--- src/rtl/shift_seq_arbiter.sv ---
// Shared multi-cycle shift unit: two round-robin requesters, one log-shifter stage per clock.
// Build option SHIFT_SKIP_EN: stop after the highest set shamt bit (shamt 0 / pass-through go straight to RESP).
module shift_seq_arbiter #(
  parameter int DW = 32
) (
  input  logic          clk,
  input  logic          rst,
  input  logic          req0_valid,
  output logic          req0_ready,
  input  logic [DW-1:0] req0_data,
  input  logic [4:0]    req0_shamt,
  input  logic [1:0]    req0_op,
  input  logic          req1_valid,
  output logic          req1_ready,
  input  logic [DW-1:0] req1_data,
  input  logic [4:0]    req1_shamt,
  input  logic [1:0]    req1_op,
  output logic          rsp_valid,
  input  logic          rsp_ready,
  output logic [DW-1:0] rsp_data,
  output logic          rsp_id,
  output logic          busy
);

  // state | meaning
  // IDLE  | arbitrating, ready may be offered to one requester
  // SHIFT | applying stage 'stage' (shift by 2^stage) to acc
  // RESP  | result presented, waiting for rsp_ready
  typedef enum logic [1:0] {IDLE, SHIFT, RESP} state_t;

  state_t        state, state_next;
  logic [DW-1:0] acc, acc_step;
  logic [4:0]    shamt_r;
  logic [1:0]    op_r;
  logic          id_r;
  logic [2:0]    stage;
  logic          last_grant;
  logic          grant0, grant1, accept;
  logic [DW-1:0] sel_data;
  logic [4:0]    sel_shamt;
  logic [1:0]    sel_op;
  logic [4:0]    step_amt;
  logic          direct;
  logic [2:0]    last_stage;

`ifdef SHIFT_SKIP_EN
  function automatic logic [2:0] top_bit(input logic [4:0] s);
    top_bit = 3'd0;
    for (int i = 0; i < 5; i++)
      if (s[i]) top_bit = 3'(i);
  endfunction

  assign direct     = (sel_shamt == 5'd0) || (sel_op == 2'b10);
  assign last_stage = top_bit(shamt_r);
`else
  assign direct     = 1'b0;
  assign last_stage = 3'd4;
`endif

  // On a tie the requester that did not win last time is granted.
  assign grant0     = req0_valid && (!req1_valid || last_grant);
  assign grant1     = req1_valid && (!req0_valid || !last_grant);
  assign req0_ready = !rst && (state == IDLE) && grant0;
  assign req1_ready = !rst && (state == IDLE) && grant1;
  assign accept     = req0_ready || req1_ready;
  assign busy       = (state != IDLE);

  assign sel_data  = req1_ready ? req1_data  : req0_data;
  assign sel_shamt = req1_ready ? req1_shamt : req0_shamt;
  assign sel_op    = req1_ready ? req1_op    : req0_op;

  always_comb begin
    acc_step = acc;
    step_amt = 5'd1 << stage;
    if (shamt_r[stage]) begin
      case (op_r)
        2'b00:   acc_step = acc << step_amt;
        2'b01:   acc_step = acc >> step_amt;
        2'b11:   acc_step = $unsigned($signed(acc) >>> step_amt);
        default: acc_step = acc;
      endcase
    end
  end

  always_comb begin
    state_next = state;
    case (state)
      IDLE:    if (accept) state_next = direct ? RESP : SHIFT;
      SHIFT:   if (stage == last_stage) state_next = RESP;
      RESP:    if (rsp_ready) state_next = IDLE;
      default: state_next = IDLE;
    endcase
  end

  always_ff @(posedge clk) begin
    if (rst) begin
      state      <= IDLE;
      acc        <= '0;
      shamt_r    <= '0;
      op_r       <= '0;
      id_r       <= 1'b0;
      stage      <= '0;
      last_grant <= 1'b1;
      rsp_valid  <= 1'b0;
      rsp_data   <= '0;
      rsp_id     <= 1'b0;
    end else begin
      state <= state_next;
      case (state)
        IDLE: begin
          if (accept) begin
            acc        <= sel_data;
            shamt_r    <= sel_shamt;
            op_r       <= sel_op;
            id_r       <= req1_ready;
            last_grant <= req1_ready;
            stage      <= 3'd0;
            if (direct) begin
              rsp_valid <= 1'b1;
              rsp_data  <= sel_data;
              rsp_id    <= req1_ready;
            end
          end
        end
        SHIFT: begin
          acc   <= acc_step;
          stage <= stage + 3'd1;
          if (stage == last_stage) begin
            rsp_valid <= 1'b1;
            rsp_data  <= acc_step;
            rsp_id    <= id_r;
          end
        end
        RESP: begin
          if (rsp_ready) rsp_valid <= 1'b0;
        end
        default: ;
      endcase
    end
  end

endmodule

--- config.mk ---
export PLATFORM = asap7
export DESIGN_NAME = shift_seq_arbiter
export DESIGN_NICKNAME = d
export VERILOG_FILES = /design/src/rtl/shift_seq_arbiter.sv
export SDC_FILE = /design/constraint.sdc
export NUM_CORES = 1
export LEC_CHECK = 0
export ABC_AREA = 1
export BUFFER_PORTS_ARGS = -buffer_cell BUFx3_ASAP7_75t_R
export CORE_ASPECT_RATIO = 1.25
export CORE_UTILIZATION = 40
export CORNER = TC
export DETAILED_ROUTE_END_ITERATION = 16
export PLACE_DENSITY = 0.71
export SKIP_LAST_GASP = 1
export SLEW_MARGIN = 20
export SYNTH_ARGS = -nofsm -noshare
export SYNTH_HDL_FRONTEND = slang
export SYNTH_SLANG_ARGS = --single-unit
--- constraint.sdc ---
# times in ps, capacitances in fF
create_clock -name clk -period 360 [get_ports clk]
set_input_delay 90 -clock clk [delete_from_list [all_inputs] [get_ports clk]]
set_output_delay 90 -clock clk [all_outputs]
set_load 0.5 [all_outputs]
# Word level (Yosys, flattened, before mapping)
# Cells that the tools add are included.
totals:
  register_bits: 80
  input_bits: 83
  output_inout_bits: 37
  wordCells: 64
op_classes:
  addsub: 1
  order_cmp: 1
  n_eq_ne: 8
  shifts: 4
  n_mux: 18
  reduce_logical: 22
ops:
  columns: ["op", "n"]
  rows:
  - ["$mux W32", 3]
  - ["$pmux W32 S3", 1]
  - ["$pmux W32 S2", 1]
  - ["$shl A32 B5 Y32", 1]
  - ["$shr A32 B5 Y32", 1]
  - ["$sshr A32 B5 Y32", 1]
  - ["$mux W2", 4]
  - ["$ne A2 B2 Y1 const B", 3]
  - ["$pmux W2 S3", 1]
  - ["$pmux W3 S2", 1]
  - ["$reduce_and A2 Y1", 3]
  - ["$reduce_and A3 Y1", 2]
  - ["$reduce_bool A2 Y1", 3]
  - ["$logic_and A1 B1 Y1", 5]
  - ["$mux W5", 1]
  - ["$shl A1 B3 Y5 const A", 1]
  - ["$eq A2 B1 Y1 const B", 2]
  - ["$eq A2 B2 Y1 const B", 2]
  - ["$logic_not A1 Y1", 4]
  - ["$logic_not A2 Y1", 2]
  - ["$lt A3 B4 Y1 const B", 1]
  - ["$add A3 B1 Y3 const B", 1]
  - ["$bmux W1 S3", 1]
  - ["$eq A3 B3 Y1 const B", 1]
  - ["other kinds (4)", 8]

# Longest topological paths before layout
# Gate-level depths: netlist (run 1).
logic_depth:
  word_depth: 7
  depth_mapped: 14
  depth_no_buf: 12

# Least setup slack after synthesis (run 1)
# No wires, ideal clock.
synth_path:
  path_type: "in2reg"
  from: "input port req1_valid"
  to: "register acc[18]"
  setup_ps: 21.5
  arrival_time_ps: 320.2
  required_time_ps: 338.5
  slack_ps: 18.3
  stages: 12
  n_path_buf: 2
  cell_sequence: "INVx1 AO21x1 INVx1 AND2x2 NOR2x1 AO21x1 BUFx3 INVx4 BUFx3 AND2x2 OAI21x1 AOI21x1"
synth_via:
  elab_chain_len: 7
  elab_cells_between_ends: 12
  classes_between: "eq/ne: 1; mux: 3; reduce/logical: 8"
synth_lines:
  columns: ["element", "line_no", "rtl"]
  rows:
  - ["start: declaration", "13", "input logic req1_valid,"]
  - ["$logic_not A1 Y1", "61", "assign grant0 = req0_valid && (!req1_valid || last_grant);"]
  - ["$logic_or A1 B1 Y1", "61", null]
  - ["$logic_and A1 B1 Y1", "61", null]
  - ["$logic_and A1 B1 Y1", "63", "assign req0_ready = !rst && (state == IDLE) && grant0;"]
  - ["$logic_or A1 B1 Y1", "65", "assign accept = req0_ready || req1_ready;"]
  - ["$ne A2 B2 Y1 (no line)", null, null]
  - ["$reduce_and A2 Y1 (no line)", null, null]
  - ["end signal: assignment", "112", "acc <= sel_data;"]
  - ["end signal: assignment", "126", "acc <= acc_step;"]
  - ["end: declaration", "32", "logic [DW-1:0] acc, acc_step;"]
# Parallel ways exist; a longest one is shown, timed or not. The select of a mux whose other input is x is not followed.
# A chain may end at the register's enable or synchronous reset.

# Worst setup path in the final report (run 1)
layout_path:
  from: "register stage[2]"
  to: "register rsp_data[16]"
layout_via:
  elab_chain_len: 4
  elab_cells_between_ends: 10
  classes_between: "eq/ne: 1; shift: 4; mux: 4; reduce/logical: 1"
layout_lines:
  columns: ["element", "line_no", "rtl"]
  rows:
  - ["start: declaration", "36", "logic [2:0] stage;"]
  - ["start signal: assignment", "127", "stage <= stage + 3'd1;"]
  - ["$shl A1 B3 Y5", "74", "step_amt = 5'd1 << stage;"]
  - ["$sshr A32 B5 Y32, or another cell as far along", "79", "2'b11: acc_step = $unsigned($signed(acc) >>> step_amt);"]
  - ["$pmux W32 S3", "76", "case (op_r)"]
  - ["$mux W32", "75", "if (shamt_r[stage]) begin"]
  - ["end signal: assignment", "120", "rsp_data <= sel_data;"]
  - ["end signal: assignment", "130", "rsp_data <= acc_step;"]
  - ["end: declaration", "20", "output logic [DW-1:0] rsp_data,"]
# Parallel ways exist; a longest one is shown, timed or not. The select of a mux whose other input is x is not followed.

==> flow_summary.ini, run 1 <==
[floorplan]
design.core.area_um2 = 329
die-height_um = 22.4
io_pins = 120
die_x_um = 18.3
start_util = 0.404
die-area_um2 = 410
row_count = 75

[critical_path]
cpLargestDelayFamily = compound AO/OA/AOI/OAI gates
cp-start-kind = register
critical_path.max_stage_delay_ps = 65
path_max_fanout = 18
critPathCaptureType = register
worstPathArrival_ps = 429
path_buf_inv = 2
worst-setup-path-type = reg -> reg
cpMaxStageDelayCell = DFFHQNx1
critPathRequiredTime_ps = 415
path_cells = NAND2x2, NOR2x2, INVx4, BUFx12f, OAI21x1, AO21x1, AND2x2, AO21x1, AOI21x1, NOR2x1, AOI21x1

[finish]
layout_commonest_cell = BUFx3
n_antenna_cell = 0
nNetsFinal = 1540
drive_gt1_frac = 0.341
final_cell_mix = BUFx3 (271), AOI21x1 (244), OAI21x1 (175)
post-route-util = 0.509
syn_to_final_growth_pct = 25.9

[worst_hold_path]
hp-class = in -> reg

[grt]
grt-ovfl-total = 0
grt_max_degree = 58
grt_pass1_vias = 11144
track_usage = 0.118
grt_pass1_wl_um = 6060

[job]
cap_violations = 0

[yosys]
yosysSeqAreaShare = 0.175
ys_ff_latch = 80
synthCells = 1206
avgSynthCellArea_um2 = 0.110
synth_ff_type = DFFHQNx1
synth_cell_types = 31
synthesis.nets = 1289
syn_area_um2 = 133
yosysWarnings = 1
async_reset_ff_frac = 0

[sta]
maxSlewHeadroom = 0.604
fmax_mhz = 2680
grt_setup_unrepaired = yes
clock_skew_ps = 6.73
hold_viol = 0
min_period_over_period = 1.04
report.final.slew_viol_count = 0
worst_pin_slew_ps = 127
period_minus_slack_ps = 374
setup_viol = 11
setup_ws_ps = -13.7

[clock_tree]
cts_tree = built
clk_path_buf_depth = 2
clkLatencyLatePin_ps = 71
clockRootBuffer = BUFx4
cts_hold_buffers = 0
htreeDepth = 3
cts_sinks = 80
path_clk_slew_ps = 28
numCtsBuffers = 9

[detailed_routing]
vias = 12230
detail-route-antenna-nets = 0
route.detailed.drc = 0
drt_iter0_markers = 117
totalWireLength_um = 4110
drt-wirelength-per-cell_um = 2.55
via_per_inst = 7.59
firstDrtPassIters = 5

[placed_design]
place_ws_ps = -5.24
post-dp-hpwl_um = 3290
place.gp.congestion = 0.682
numPortBuffers = 119

[power_and_ir_drop]
ir_drop_mv = 2.56
p_per_area_nw_per_um2 = 7580
leakagePower_nw = 182
power.total_mw = 1.27

[run_status]
status = finished with violations
violations = negative setup slack
-- registers in the layout, summed over array words and instances (netlist names) --
name and cells:
acc 32, rsp_data 32, shamt_r 5, stage 3, op_r 2, state 2
id_r 1, last_grant 1, rsp_id 1, rsp_valid 1
-- metrics by stage --
| stage | hold WS [ps] | area (um^2) | setup TNS, ps | instances |
|---|---|---|---|---|
| final | 46.8 | 167 | -49.0 | 1612 |
| after global routing | 40.8 | 167 | -288 | 1612 |
| after CTS | 42.1 | 161 | -3.68 | 1567 |
| after detailed placement | 66.7 | 157 | -21.9 | 1547 |
| after global placement | 66.0 | 157 | -5.44 | 1547 |
| after floorplan | 64.3 | 133 | 0 | 1206 |
-- kinds of logic after synthesis --
logic type	synth area share
XOR/XNOR	0.00121
buffers and inverters	0.0959
flip-flops	0.175
AO/OA/AOI/OAI	0.520
AND/OR/NAND/NOR	0.208
-- worst reg2reg max path: cells and delay by family, from the launching register on --
| family | cells | stage delay [ps] |
|---|---|---|
| simple gates | 4 | 108 |
| flops | 1 | 65 |
| compound gates | 5 | 134 |
| buf+inv | 2 | 53 |
-- routing by layer --
| layer | routed length, um | vias to the layer above | track usage |
|---|---|---|---|
| M1 | - | 4619 | - |
| M2 | 1300 | 6627 | 0.237 |
| M3 | 2190 | 843 | 0.260 |
| M4 | 400 | 139 | 0.0258 |
| M5 | 221 | 2 | 0.0459 |
| M6 | 1 | 0 | 0 |
| M7 | 0 | - | 0 |
-- final timing paths --
path	start	end	slack, ps	depth (start not counted)
worst max register to register	stage[2]	rsp_data[16]	-14	11
worst min-delay path	rsp_ready	rsp_valid	47	3
worst min register to register	rsp_data[9]	rsp_data[9]	66	2
worst max-delay path	stage[2]	rsp_data[16]	-14	11
-- power by group --
group / internal (mW) / total [mW] / switching [mW]
Clock: 0.154 / 0.260 / 0.106
Sequential: 0.288 / 0.311 / 0.0235
Combinational: 0.298 / 0.699 / 0.401
-- final cells by class --
type                       count  area (um^2)
clock buffer                  14         2.64
clock inverter                 2        0.190
fill                        1612          162
inverter                     115         5.44
multi-input combinational    920         97.7
sequential                    80         23.3
tap                          150         4.37
timing repair buffer         331         33.7
-- Yosys cell counts, types with 2 or more instances --
cell type	number	area [um^2]
NAND3x1	3	0.481
INVx1	106	4.64
BUFx6f	4	0.583
AO21x1	156	13.6
AND3x1	14	1.22
OR3x1	4	0.350
NAND2x2	5	0.729
INVx4	3	0.262
NOR2x1	77	6.74
NAND2x1	80	7.00
OAI21x1	175	20.4
NOR2x2	4	0.583
BUFx3	20	1.75
INVx2	4	0.233
INVx3	2	0.146
NOR3x1	30	4.81
BUFx4f	6	0.700
BUFx2	61	4.45
AOI22x1	2	0.292
AND4x1	2	0.204
OA211x2	3	0.350
DFFHQNx1	80	23.3
AOI21x1	244	28.5
AND2x2	59	5.16
OR2x2	3	0.262
OA21x2	54	5.51
-- repair_timing --
item,in CTS,in global routing
endpoints found under the setup margin,14,65
gates resized for setup,8,39
cloned,0,2
hold endpoints to repair,0,0
pin swaps,3,40
setup buffers,4,45
Power figures use the tool's default switching activity.
==> run 2, diff against run 1 <==
--- a/config.mk
+++ b/config.mk
@@ -5,7 +5,6 @@
 export SDC_FILE = /design/constraint.sdc
 export NUM_CORES = 1
 export LEC_CHECK = 0
-export ABC_AREA = 1
 export BUFFER_PORTS_ARGS = -buffer_cell BUFx3_ASAP7_75t_R
 export CORE_ASPECT_RATIO = 1.25
 export CORE_UTILIZATION = 40
==> run 2 against run 1 <==
The flow now finishes without violations. Sequential power is essentially flat. Highest routed layer is now M7. Routed wire length is 7.6% higher. Clock skew fell by 0.19 ps. Sequential share of layout area increased by 1.8 points. Count of clock-buffer cells in the layout fell by 3. Register-to-register slack better by 14 ps. Final cell count decreased by 12%. Clock power fell by 24%. Total power fell by 22%. Largest power group unchanged. Flip-flop and latch count is the same.
==> flow_summary.ini, run 2 <==
[run_status]
status = complete, no violations

[clock_tree]
clk_path_buf_depth = 2
htreeDepth = 3
clockRootBuffer = BUFx4
path_clk_slew_ps = 31
cts_sinks = 80
clkLatencyLatePin_ps = 70
numCtsBuffers = 9
cts_tree = built
cts_hold_buffers = 0

[sta]
min_period_over_period = 0.998
hold_slack_ps = 41.7
fmax_mhz = 2780
clock_skew_ps = 6.54
period_minus_slack_ps = 359
hold_viol = 0
maxSlewHeadroom = 0.482
worst_pin_slew_ps = 166
setup_viol = 0
fin_tns_setup_ps = 0
grt_setup_unrepaired = yes
report.final.slew_viol_count = 0

[critical_path]
worstPathArrival_ps = 428
critPathRequiredTime_ps = 429
worst-setup-path-type = reg -> reg
path_max_fanout = 23
critPathCaptureType = register
cp-start-kind = register

[yosys]
yosysMostFrequentCell = AO21x1
yosysSeqAreaShare = 0.187
synth_cell_types = 43
synth_common_cells = AO21x1 (126), OA211x2 (88), INVx1 (87)
ys_ff_latch = 80
synthesis.nets = 1190
synthCells = 1107
synth_area_leaders = DFFHQNx1 (19%), AO21x1 (8.8%), OA211x2 (8.2%)
async_reset_ff_frac = 0
yosysWarnings = 1
yosys.area.top_type = DFFHQNx1
synth_top_area_share = 0.187
syn_area_um2 = 125
synth_ff_type = DFFHQNx1
avgSynthCellArea_um2 = 0.113

[detailed_routing]
drt_iter0_markers = 445
drt-wirelength-per-cell_um = 3.11
totalWireLength_um = 4420
route.detailed.drc = 0
firstDrtPassIters = 6
detail-route-antenna-nets = 0
wl_m2_um = 1290
routed.top_layer = M7
via_per_inst = 8.88
vias = 12634
wl_m3_um = 2180
dr_wl_m4_um = 603

[finish]
final_cell_mix = BUFx3 (232), AO21x1 (125), OA211x2 (88)
nNetsFinal = 1357
syn_to_final_growth_pct = 18.8
n_antenna_cell = 0
drive_gt1_frac = 0.450
reg_top3 = acc (32), rsp_data (32), shamt_r (5)
fin_area_um2 = 149
finalNonFillerCells = 1423
layout_commonest_cell = BUFx3

[placed_design]
numPortBuffers = 119
placed_cell_area_um2 = 144
place.gp.congestion = 0.693
post-dp-hpwl_um = 3410
dp_cells = 1392

[worst_hold_path]
hp-class = in -> reg

[power_and_ir_drop]
leakagePower_nw = 156
p_per_area_nw_per_um2 = 6670
ir_drop_mv = 2.42

[floorplan]
die-height_um = 21.8
die_x_um = 17.8
design.core.area_um2 = 307
die-area_um2 = 388
start_util = 0.408
io_pins = 120
row_count = 72

[grt]
grt_pass1_vias = 10906
grt_max_degree = 51
track_usage = 0.132
grt_pass1_wl_um = 6370
grt-ovfl-total = 0

[job]
cap_violations = 0
## run 2: changes by cell type after synthesis, moves of 21 or more
cell and change:
AO221x1 +34, NOR2x1 -56, OA211x2 +85, AOI211x1 +21, OAI21x1 -139, AO21x1 -30, BUFx2 +22, AO32x1 +25
AOI21x1 -223, OA21x2 +27, AND3x1 +31, OR3x1 +67, NOR3x1 -28
## run 2: logic make-up (layout without fill, tap and decap cells)
family                 Yosys count  count (layout)  share of synthesized area
AND/OR/NAND/NOR                340             340                      0.248
buffers and inverters          209             381                      0.115
AO/OA/AOI/OAI                  478             478                      0.450
flip-flops                      80              80                      0.187
## run 2: worst paths after layout
| check | to | depth (start not counted) | startpoint | slack [ps] |
|---|---|---|---|---|
| min reg2reg | rsp_data[3] | 1 | rsp_data[3] | 58 |
| max | rsp_data[29] | 9 | stage[1] | 0.6 |
| min | state[1] | 3 | rsp_ready | 42 |
| max reg2reg | rsp_data[29] | 9 | stage[1] | 0.6 |
## run 2: routing by layer
| layer | GRT usage | vias to the layer above |
|---|---|---|
| M7 | 0.00503 | - |
| M6 | 0.00113 | 8 |
| M5 | 0.0591 | 18 |
| M4 | 0.0385 | 253 |
| M3 | 0.275 | 1320 |
| M2 | 0.264 | 6615 |
| M1 | - | 4420 |
## run 2: final cells by class
cell class	count	area (um^2)
flip-flops and latches	80	23.4
clock inverters	5	0.744
well taps	144	4.20
clock buffers	11	1.47
repair buffers	275	27.1
multi-input cells	818	87.7
inverters	90	4.04
fillers	1549	158
## run 2: per-stage QoR
stage	util	setup WS, ps	total power, mW
floorplan	-	7.69	0.667
global placement	0.469	4.51	0.779
detailed placement	0.469	3.42	0.780
CTS	0.478	1.70	0.970
global route	0.485	-7.06	1.01
finish	0.485	0.569	0.991
## run 2: critical path: stages, from the launching register on
cell and delay [ps]:
DFFHQNx2 73, BUFx12f 28, AND2x6 33, BUFx3 32, OA211x2 45, OR3x1 36
AND4x1 20, AO21x1 22, AO21x1 28, AO32x1 34
## run 2: power by group
| part | switching, mW | internal (mW) |
|---|---|---|
| sequential | 0.0264 | 0.286 |
| combinational | 0.243 | 0.238 |
| clock | 0.111 | 0.0869 |
| total | 0.380 | 0.611 |
## run 2: repair_timing
action,4_1_cts,5_1_grt
pin swaps,1,4
endpoints found under the setup margin,3,23
cloned,1,1
gates resized for setup,5,14
setup buffers,2,11
==> run 3, diff against run 2 <==
--- a/config.mk
+++ b/config.mk
@@ -7,6 +7,7 @@
 export LEC_CHECK = 0
 export BUFFER_PORTS_ARGS = -buffer_cell BUFx3_ASAP7_75t_R
 export CORE_ASPECT_RATIO = 1.25
+export CORE_MARGIN = 1.5
 export CORE_UTILIZATION = 40
 export CORNER = TC
 export DETAILED_ROUTE_END_ITERATION = 16
==> run 3 against run 2 <==
The flow now finishes with violations (negative setup slack). First-iteration DRC count rose by 11%. Fmax is 2.5% lower. Highest routed layer is now M6. Non-clock buffer count grew 4. Sequential share of layout area hardly changed. Count of clock-buffer cells in the layout is 2 higher. Clock power down 12%. Clock skew shrank 0.90 ps. Design area barely moved. Flip-flop and latch count did not move. Via count decreased by 0.74%. Hold slack better by 3.2 ps.
==> flow_summary.ini, run 3 (synthesis results as in run 2) <==
[run_status]
status = finished with violations
violations = negative setup slack

[power_and_ir_drop]
power.switching_mw = 0.374
swShare = 0.384
ir_drop_mv = 2.02
p_per_area_nw_per_um2 = 6560
combinationalPowerShare = 0.497
power_frac_clock = 0.180
power.total_mw = 0.974
p_seq_frac = 0.323
leakagePower_nw = 156
p_int_mw = 0.600

[critical_path]
path_buf_inv = 3
rrSetupSlack_ps = -9
critPathCaptureType = register
path_max_fanout = 33
path_cells = BUFx6f, BUFx6f, BUFx4f, OR3x1, OR2x2, OA211x2, AO21x1, OA211x2, AOI221x1
cpLargestDelayFamily = compound AO/OA/AOI/OAI gates
cp-start-kind = register
critical_path.max_stage_delay_ps = 67
startpoint = stage[1]
critPathRequiredTime_ps = 412
cpMaxStageDelayCell = DFFHQNx2
cp.depth = 9
worst-setup-path-type = reg -> reg
r2r-end = rsp_data[14]
worstSetupEndpoint = rsp_data[14]
ff2ff_path_depth = 9
rr_startpoint = stage[1]
worstPathArrival_ps = 421

[sta]
grt_setup_unrepaired = yes
min_period_over_period = 1.02
fmax_mhz = 2710
report.final.slew_viol_count = 0
fin_tns_setup_ps = -37.6
worst_pin_slew_ps = 157
hold_viol = 0
setup_viol = 15
period_minus_slack_ps = 369
clock_skew_ps = 5.64
setup_ws_ps = -8.70
maxSlewHeadroom = 0.508

[detailed_routing]
drt_iter0_markers = 494
vias = 12541
detail-route-antenna-nets = 0
totalWireLength_um = 4550
firstDrtPassIters = 5
via_per_inst = 8.79
route.detailed.drc = 0
drt-wirelength-per-cell_um = 3.19

[grt]
grt_pass1_vias = 10796
grt_pass1_wl_um = 6450
track_usage = 0.121
grt_max_degree = 51
grt-ovfl-total = 0

[finish]
nNetsFinal = 1361
layout_commonest_cell = BUFx3
syn_to_final_growth_pct = 18.8
final_cell_mix = BUFx3 (236), AO21x1 (124), OA211x2 (88)
reg_top3 = acc (32), rsp_data (32), shamt_r (5)
fin_area_um2 = 149
post-route-util = 0.485
n_antenna_cell = 0
drive_gt1_frac = 0.457

[floorplan]
design.core.area_um2 = 307
die-height_um = 22.8
io_pins = 120
die_x_um = 18.8
die-area_um2 = 428
row_count = 72
start_util = 0.408

[clock_tree]
htreeDepth = 3
cts_sinks = 80
clkLatencyLatePin_ps = 70
path_clk_slew_ps = 25
cts_tree = built
clockRootBuffer = BUFx4
numCtsBuffers = 9
clk_path_buf_depth = 2

[placed_design]
post-dp-hpwl_um = 3480
place.gp.congestion = 0.700
place_ws_ps = 0.998
numPortBuffers = 119
placed_cell_area_um2 = 143

[worst_hold_path]
hp-class = in -> reg

[job]
cap_violations = 0
run 3: how the worst min path moves through the flow:
stage                 start            to  slack, ps  cells after the start
2_1_floorplan   rsp_data[0]   rsp_data[0]         56                      1
4_1_cts           rsp_ready      state[1]         41                      3
3_5_place_dp    rsp_data[3]   rsp_data[3]         58                      1
6_report          rsp_ready      state[1]         45                      3
5_1_grt           rsp_ready      state[1]         40                      3
3_3_place_gp   rsp_data[10]  rsp_data[10]         59                      1
run 3: layout make-up:
cell class	instances	area, um^2
Inverter	90	4.02
Fill cell	1500	158
Timing Repair Buffer	279	27.1
Sequential cell	80	23.4
Clock inverter	3	0.277
Multi-Input combinational cell	818	88.1
Clock buffer	13	1.43
Tap cell	144	4.20
run 3: per-layer routing:
| layer | vias up | global-route usage | wire (um) |
|---|---|---|---|
| M7 | - | 0 | 0 |
| M6 | 0 | 0 | 3 |
| M5 | 4 | 0.0548 | 322 |
| M4 | 252 | 0.0380 | 686 |
| M3 | 1329 | 0.258 | 2230 |
| M2 | 6528 | 0.239 | 1310 |
| M1 | 4428 | - | - |
run 3: power groups by stage:
stage | sequential (mW) | clock (mW) | combinational (mW)
2_1_floorplan | 0.311 | 0 | 0.356
3_3_place_gp | 0.324 | 0 | 0.453
3_5_place_dp | 0.324 | 0 | 0.454
4_1_cts | 0.313 | 0.175 | 0.459
5_1_grt | 0.315 | 0.183 | 0.493
6_report | 0.315 | 0.175 | 0.484
run 3: worst register-to-register path: stages (launching register included):
cell      delay (ps)
DFFHQNx2          67
BUFx6f            27
BUFx6f            27
BUFx4f            55
OR3x1             33
OR2x2             25
OA211x2           37
AO21x1            25
OA211x2           40
AOI221x1          18
run 3: metrics by stage:
| stage | std cells | hold WS [ps] |
|---|---|---|
| 2_1_floorplan | 1107 | 55.7 |
| 3_3_place_gp | 1382 | 58.7 |
| 3_5_place_dp | 1382 | 58.3 |
| 4_1_cts | 1403 | 41.3 |
| 5_1_grt | 1427 | 39.9 |
| 6_report | 1427 | 44.9 |
run 3: repair_timing:
| item | CTS | global route |
|---|---|---|
| hold buffers | 0 | 0 |
| hold endpoints to repair | 0 | 0 |
| setup buffers | 3 | 20 |
| setup endpoints to repair | 8 | 43 |
| pin swaps | 2 | 25 |
| cloned | 2 | 4 |
| gates resized for setup | 3 | 30 |
